File: src/rtl/x_srl_pkg.sv
`default_nettype none
// ============================================================================
// Package : x_srl_pkg
// Brief   : Sizing helpers shared by the x_srl_chain addressable shift register
// Revision: 1.0
// ============================================================================
package x_srl_pkg;

  function automatic int clog2(input int n);
    int r;
    r = 0;
    for (int v = n - 1; v > 0; v = v >> 1) r++;
    return r;
  endfunction

  // FILL must represent DEPTH itself, hence one bit beyond the address width
  function automatic int fill_width(input int aw);
    return aw + 1;
  endfunction

  function automatic int init_lsb(input int width, input int idx);
    return width * idx;
  endfunction

endpackage
`default_nettype wire

File: src/rtl/x_srl_fill_ctr.sv
`default_nettype none
// ============================================================================
// Module  : x_srl_fill_ctr
// Brief   : Saturating fill counter and addressed-entry valid compare
// Revision: 1.0
// ============================================================================
module x_srl_fill_ctr #(
  parameter int DEPTH = 16,
  parameter int AW    = 4,
  parameter int FW    = AW + 1
) (
  input  logic          clk,
  input  logic          rst_n,
  input  logic          i_ce,
  input  logic          i_clr,
  input  logic [AW-1:0] i_addr,
  output logic [FW-1:0] o_fill,
  output logic          o_vld
);

  localparam logic [FW-1:0] c_depth = FW'(DEPTH);

  logic [FW-1:0] r_fill;

  // A clear coinciding with a shift still counts the entry written on that edge
  always_ff @(posedge clk or negedge rst_n) begin
    if (!rst_n) begin
      r_fill <= '0;
    end else if (i_clr) begin
      r_fill <= i_ce ? FW'(1) : '0;
    end else if (i_ce && (r_fill != c_depth)) begin
      r_fill <= r_fill + FW'(1);
    end
  end

  assign o_fill = r_fill;
  assign o_vld  = r_fill > {1'b0, i_addr};

endmodule
`default_nettype wire

File: src/rtl/x_srl_chain.sv
`default_nettype none
// ============================================================================
// Module  : x_srl_chain
// Brief   : WIDTH x DEPTH addressable shift register with cascade tap,
//           registered read port and fill tracking
// Revision: 1.0
// ============================================================================
module x_srl_chain
  import x_srl_pkg::*;
#(
  parameter int                     WIDTH = 1,
  parameter int                     DEPTH = 16,
  parameter logic [WIDTH*DEPTH-1:0] INIT  = '0,
  localparam int                    AW    = clog2(DEPTH),
  localparam int                    FW    = fill_width(AW)
) (
  input  logic             CLK,
  input  logic             RST_N,
  input  logic             CE,
  input  logic             CLR,
  input  logic [WIDTH-1:0] D,
  input  logic [AW-1:0]    A,
  input  logic             OCE,
  output logic [WIDTH-1:0] Q,
  output logic             Q_VLD,
  output logic [WIDTH-1:0] QR,
  output logic             QR_VLD,
  output logic [WIDTH-1:0] Q_LAST,
  output logic [FW-1:0]    FILL
);

  logic [WIDTH-1:0] r_data [DEPTH];
  logic [WIDTH-1:0] r_qr;
  logic             r_qr_vld;
  logic             w_q_vld;
  logic [FW-1:0]    w_fill;

  // Reset reloads INIT asynchronously so the read mux shows it immediately
  always_ff @(posedge CLK or negedge RST_N) begin
    if (!RST_N) begin
      for (int i = 0; i < DEPTH; i++) begin
        r_data[i] <= INIT[init_lsb(WIDTH, i) +: WIDTH];
      end
    end else if (CE) begin
      r_data[0] <= D;
      for (int i = 1; i < DEPTH; i++) begin
        r_data[i] <= r_data[i-1];
      end
    end
  end

  x_srl_fill_ctr #(
    .DEPTH (DEPTH),
    .AW    (AW),
    .FW    (FW)
  ) u_fill (
    .clk    (CLK),
    .rst_n  (RST_N),
    .i_ce   (CE),
    .i_clr  (CLR),
    .i_addr (A),
    .o_fill (w_fill),
    .o_vld  (w_q_vld)
  );

  always_ff @(posedge CLK or negedge RST_N) begin
    if (!RST_N) begin
      r_qr     <= '0;
      r_qr_vld <= 1'b0;
    end else if (OCE) begin
      r_qr     <= r_data[A];
      r_qr_vld <= w_q_vld;
    end
  end

  assign Q      = r_data[A];
  assign Q_VLD  = w_q_vld;
  assign QR     = r_qr;
  assign QR_VLD = r_qr_vld;
  assign Q_LAST = r_data[DEPTH-1];
  assign FILL   = w_fill;

endmodule
`default_nettype wire

File: config.mk
export PLATFORM = ihp-sg13g2
export DESIGN_NAME = x_srl_chain
export DESIGN_NICKNAME = d
export VERILOG_FILES = /design/src/rtl/x_srl_pkg.sv /design/src/rtl/x_srl_fill_ctr.sv /design/src/rtl/x_srl_chain.sv
export SDC_FILE = /design/constraint.sdc
export NUM_CORES = 1
export LEC_CHECK = 0
export ABC_CLOCK_PERIOD_IN_PS = 1670
export BUFFER_PORTS_ARGS = -buffer_cell sg13g2_buf_2
export CORE_MARGIN = 18
export CORE_UTILIZATION = 28
export DETAILED_ROUTE_END_ITERATION = 10
export PLACE_DENSITY = 0.5
export REMOVE_ABC_BUFFERS = 1
export SLEW_MARGIN = 20
export SYNTH_ARGS = -nofsm -noshare
export SYNTH_HDL_FRONTEND = slang
export SYNTH_SLANG_ARGS = --single-unit
File: constraint.sdc
create_clock -name CLK -period 1.67 [get_ports CLK]
set_input_delay 0.334 -clock CLK [delete_from_list [all_inputs] [get_ports CLK]]
set_output_delay 0.334 -clock CLK [all_outputs]
set_load 0.1 [all_outputs]
==> results of run 1 <==
==> worst paths after layout <==
path,start,to,cells past startpoint
max in group asynchronous,RST_N,QR,2
min in group asynchronous,RST_N,r_data[3],1
max,A[2],Q,4
max reg2reg,u_fill.o_fill[1],QR_VLD,5
min reg2reg,QR,QR,1
min,CLR,u_fill.o_fill[3],2
==> per-layer routing <==
| layer | share of wire | track usage | vias up |
|---|---|---|---|
| Metal5 | 0 | 0 | - |
| Metal3 | 0.46 | 0.04860 | 4 |
| Metal2 | 0.53 | 0.07776 | 308 |
| Metal4 | 0.0050 | 0 | 0 |
| Metal1 | - | - | 370 |
==> through the flow <==
stage          setup WS, ns    util  cell area, sq um
2_1_floorplan       0.06146       -              1932
3_3_place_gp         0.2140  0.3065              2141
3_5_place_dp         0.1773  0.3065              2141
4_1_cts              0.1759  0.3177              2219
5_1_grt              0.1028  0.3177              2219
6_report             0.1932  0.3177              2219
==> worst max-delay path: stages <==
cell and delay [ns]:
buf_2 0.13, mux4_1 0.26, mux4_1 0.21, buf_2 0.20
==> cells in the final DEF (no fill, tap or decap) <==
| cell type | instances |
|---|---|
| nand3_1 | 1 |
| mux2_1 | 17 |
| a21oi_1 | 1 |
| buf_2 | 19 |
| a22oi_1 | 1 |
| nand4_1 | 1 |
| nand2b_1 | 5 |
| o21ai_1 | 5 |
| dfrbpq_1 | 23 |
| nand3b_1 | 1 |
| nor4_1 | 1 |
| nor2b_1 | 1 |
| xor2_1 | 1 |
| buf_4 | 5 |
| and2_1 | 1 |
| mux4_1 | 5 |
| nor2_1 | 6 |
| inv_1 | 3 |
| buf_1 | 5 |
| xnor2_1 | 3 |
| nand2_1 | 3 |
==> logic make-up after synthesis <==
kind of cell,after synthesis,synth area share
xor+xnor,4,0.02891
buf+inv,5,0.04336
simple gates,20,0.08582
flops,23,0.5610
mux,22,0.2484
compound gates,7,0.03250
==> cell usage after synthesis <==
cell,instances,area share
dfrbpq_1,23,0.56
a22oi_1,1,0.0054
and2_1,1,0.0045
a21oi_1,1,0.0045
xnor2_1,3,0.022
xor2_1,1,0.0072
nand2b_1,5,0.023
buf_1,1,0.0036
nor2b_1,1,0.0045
nand4_1,1,0.0054
nor2_1,6,0.022
o21ai_1,5,0.023
nand3b_1,1,0.0063
mux4_1,5,0.095
nand2_1,3,0.011
nor4_1,1,0.0054
nand3_1,1,0.0045
mux2_1,17,0.15
inv_1,2,0.0054
buf_8,1,0.012
buf_16,1,0.023
==> power by group through the flow <==
stage / Combinational, mW / Sequential [mW] / Clock (mW)
2_1_floorplan: 0.190 / 1.12 / 0
3_3_place_gp: 0.364 / 1.05 / 0
3_5_place_dp: 0.367 / 1.05 / 0
4_1_cts: 0.370 / 1.04 / 0.232
5_1_grt: 0.386 / 1.06 / 0.253
6_report: 0.366 / 1.04 / 0.224
==> flip-flops by register name, summed over array words and instances (netlist names) <==
register and count:
QR_VLD 1, Q_LAST 1, u_fill.o_fill 5, r_data 15, QR 1
==> area by class of cell <==
type	instances	share of cell area
clock buffer	5	0.03271
clock inverter	1	0.002453
inverter	2	0.004906
multi-input combinational	53	0.3581
sequential	23	0.5078
timing repair buffer	24	0.09403
==> flow_summary.ini, run 1 <==
[place]
io_buffers = 19
gp_congestion = 0.4355
placed_cells = 102
dpl.hpwl_mm = 2.366

[setup_path]
cp-end-kind = output pin
crit_type = primary input to output pin
cp_max_fo = 6
worstPathArrival_ns = 1.14
reg2reg_slack_ns = 0.79
start_kind = primary input
cp.required_ns = 1.34

[sta]
setup_tns_ns = 0
fanout_violations = 0
tightest_slew_ns = 0.2380
hold_slack_ns = 0.3131
setup_viol = 0
finalHoldViolations = 0
relSlewSlack = 0.9051
finalMaxSlewViolations = 0
fin_crit_sh = 0.8843
rsz0062_at_grt = no
min_period_ns = 1.477
fmax_mhz = 677.1
fin_skew_ns = 0.001608

[route]
first_pass_iters = 4
wl_metal2_mm = 1.604
route.detailed.drc = 0
drtAntennaViolNets = 0
vias = 682
drtIter0Drc = 30
routed_via_density = 6.315
dr_wl_metal4_microns = 15
wl_per_cell_microns = 27.94
wl_metal3_mm = 1.397
wl_mm = 3.017

[layout]
syn_to_final_growth_pct = 10.48
fillers = 458
regArea_sq_um = 1127
drive_gt1_frac = 0.2222
diodes = 0
fin_nets = 119
multiInputGateArea_sq_um = 794.7
stdcell_count = 108

[cts]
hold_buffers = 0
clock_latency_ns = 0.19
root_buffer = buf_4
postCtsSetupRepairBufs = 0
cts_tree = built
htree_num_levels = 2
cts-resized-gates = 0
cts_sinks = 23
clkSlewWorstSetupHoldPaths_ns = 0.04
cts.path.max_buffers = 2
cts_buffers = 5

[job]
drv_cap = 0

[floorplanning]
die-area_sq_um = 14570
rows = 22
die_w_microns = 120.7
die_h_microns = 120.7
start_util = 0.2875
fp.coreArea_sq_um = 6985
taps = 0
pin_count = 20

[synth]
synth.distinct_cells = 21
ys_seq_elements = 23
syn_area_sq_um = 2009
yosysWarnings = 1
syn_area_per_cell_sq_um = 24.80
synthCells = 81
synth-seq-area-share = 0.5610

[global_route]
grt_pass1_vias = 727
grt_pass1_wl_mm = 4.759
grt_start_max_net_pins = 9
grt_overflow = 0
antenna_found_initial = 0
grt_usage = 0.03073

[power]
internal_power_mw = 1.226
p_per_area_nw_per_um2 = 733.8
pwr-share-comb = 0.224
power.total_mw = 1.628
ir_drop_mv = 1.857
p_sw_mw = 0.4024
clockPowerShare = 0.138
seqPwrFrac = 0.638
power_leakage_nw = 308.5
swShare = 0.2471

[status]
status = finished clean

[min_path]
hold_class = primary input to flop
Note: power is estimated with default switching activity, not from simulation.
==> run 2, diff against run 1 <==
- CORE_MARGIN: 18 -> 20
- RECOVER_POWER: default -> 25
==> run 2 against run 1 <==
Net effect:
- first-iteration DRC count shrank 77%
- core utilization grew 1.3 points
- combinational power is essentially flat
- clock power grew 2%
- cell count is the same
- power grew 0.34%
- critical path depth is the same
- highest routed layer is now Metal3
==> flow_summary.ini, run 2 (synthesis results as in run 1) <==
[layout]
final_core_util = 0.3304
drive_gt1_frac = 0.2037
diodes = 0
fin_nets = 119
final_cell_mix = dfrbpq_1, mux2_1, buf_2
regMostFlops = r_data
syn_to_final_growth_pct = 10.30
largest_reg_flops = 15
layout_commonest_cell = dfrbpq_1
fillers = 433

[setup_path]
crit_chain = buf_2, mux4_1, mux4_1, buf_2
cp_max_fo = 6
crit_slowest_cell = mux4_1
reg2reg_slack_ns = 0.83
crit_type = primary input to output pin
cp-end-kind = output pin
worstPathArrival_ns = 1.12
critPathTopFamily = multiplexers
r2r-end = QR_VLD
r2r-start = u_fill.o_fill[1]
start_kind = primary input
max_stage_delay_ns = 0.25
ff2ff_path_depth = 5
path_buf_inv = 2
cp.required_ns = 1.34

[sta]
finalMaxSlewViolations = 0
fmax_mhz = 688.0
tightest_slew_ns = 0.2253
finalHoldViolations = 0
hold_slack_ns = 0.3052
setup_viol = 0
fin_skew_ns = 0.003028
fin_crit_sh = 0.8703
rsz0062_at_grt = no
fanout_violations = 0
relSlewSlack = 0.9101
setup_tns_ns = 0
min_period_ns = 1.453

[cts]
htree_num_levels = 2
clock_latency_ns = 0.19
cts.path.max_buffers = 2
hold_buffers = 0
cts_sinks = 23
root_buffer = buf_4
postCtsSetupRepairBufs = 0
cts_tree = built
cts_buffers = 5
cts-resized-gates = 0
clkSlewWorstSetupHoldPaths_ns = 0.05

[job]
drv_cap = 0

[floorplanning]
taps = 0
pin_count = 20
die_h_microns = 124.7
die-area_sq_um = 15550
rows = 21
die_w_microns = 124.7
start_util = 0.2995
fp.coreArea_sq_um = 6706

[route]
route.detailed.drc = 0
drtIter0Drc = 7
first_pass_iters = 4
wl_mm = 3.148
vias = 684
drtAntennaViolNets = 0
wl_per_cell_microns = 29.15
routed_via_density = 6.333

[min_path]
hold_class = primary input to flop
hold_end = u_fill.o_fill[4]
holdPathStages = 2
hold_start = CLR

[global_route]
grt_overflow = 0
antenna_found_initial = 0
grt_usage = 0.03025
grt_pass1_vias = 752
grt_start_max_net_pins = 9
grt_pass1_wl_mm = 5.047

[place]
io_buffers = 19
gp_congestion = 0.5111
dpl.hpwl_mm = 2.417

[status]
status = finished clean

[power]
ir_drop_mv = 3.023
p_per_area_nw_per_um2 = 737.5
power_leakage_nw = 291.4
-- run 2: power by group --
group | switching (mW) | internal [mW]
Clock | 0.116 | 0.112
Sequential | 0.0832 | 0.959
Combinational | 0.209 | 0.154
Total | 0.409 | 1.22
-- run 2: how the worst max path moves through the flow --
stage / depth (start not counted) / end / startpoint
finish: 4 / Q / A[2]
floorplan: 5 / Q_VLD / u_fill.o_fill[1]
detailed placement: 4 / Q / A[2]
global route: 6 / Q_VLD / u_fill.o_fill[1]
global placement: 4 / Q / A[2]
CTS: 4 / Q / A[2]
-- run 2: final cells by class --
type / count / area (sq um) / share of cell area
multi-input cells: 53 / 794.7 / 0.3587
clock inverters: 1 / 5.443 / 0.002457
clock buffers: 5 / 72.58 / 0.03276
flip-flops and latches: 23 / 1127 / 0.5086
inverters: 2 / 10.89 / 0.004914
repair buffers: 24 / 205.0 / 0.09255
-- run 2: per-layer routing --
layer | up-vias | GRT usage | routed length (microns)
Metal1 | 372 | - | -
Metal2 | 312 | 0.07405 | 1605
Metal3 | 0 | 0.04985 | 1543
Metal4 | 0 | 0 | 0
Metal5 | - | 0 | 0
-- run 2: stage by stage --
step | power [mW] | cells | worst slack (ns) | instance area [sq um]
2_1_floorplan | 1.315 | 78 | 0.06146 | 1932
5_1_grt | 1.694 | 108 | 0.09961 | 2215
3_3_place_gp | 1.420 | 102 | 0.2217 | 2141
3_5_place_dp | 1.419 | 102 | 0.2033 | 2141
4_1_cts | 1.648 | 108 | 0.2034 | 2219
6_report | 1.634 | 108 | 0.2166 | 2215
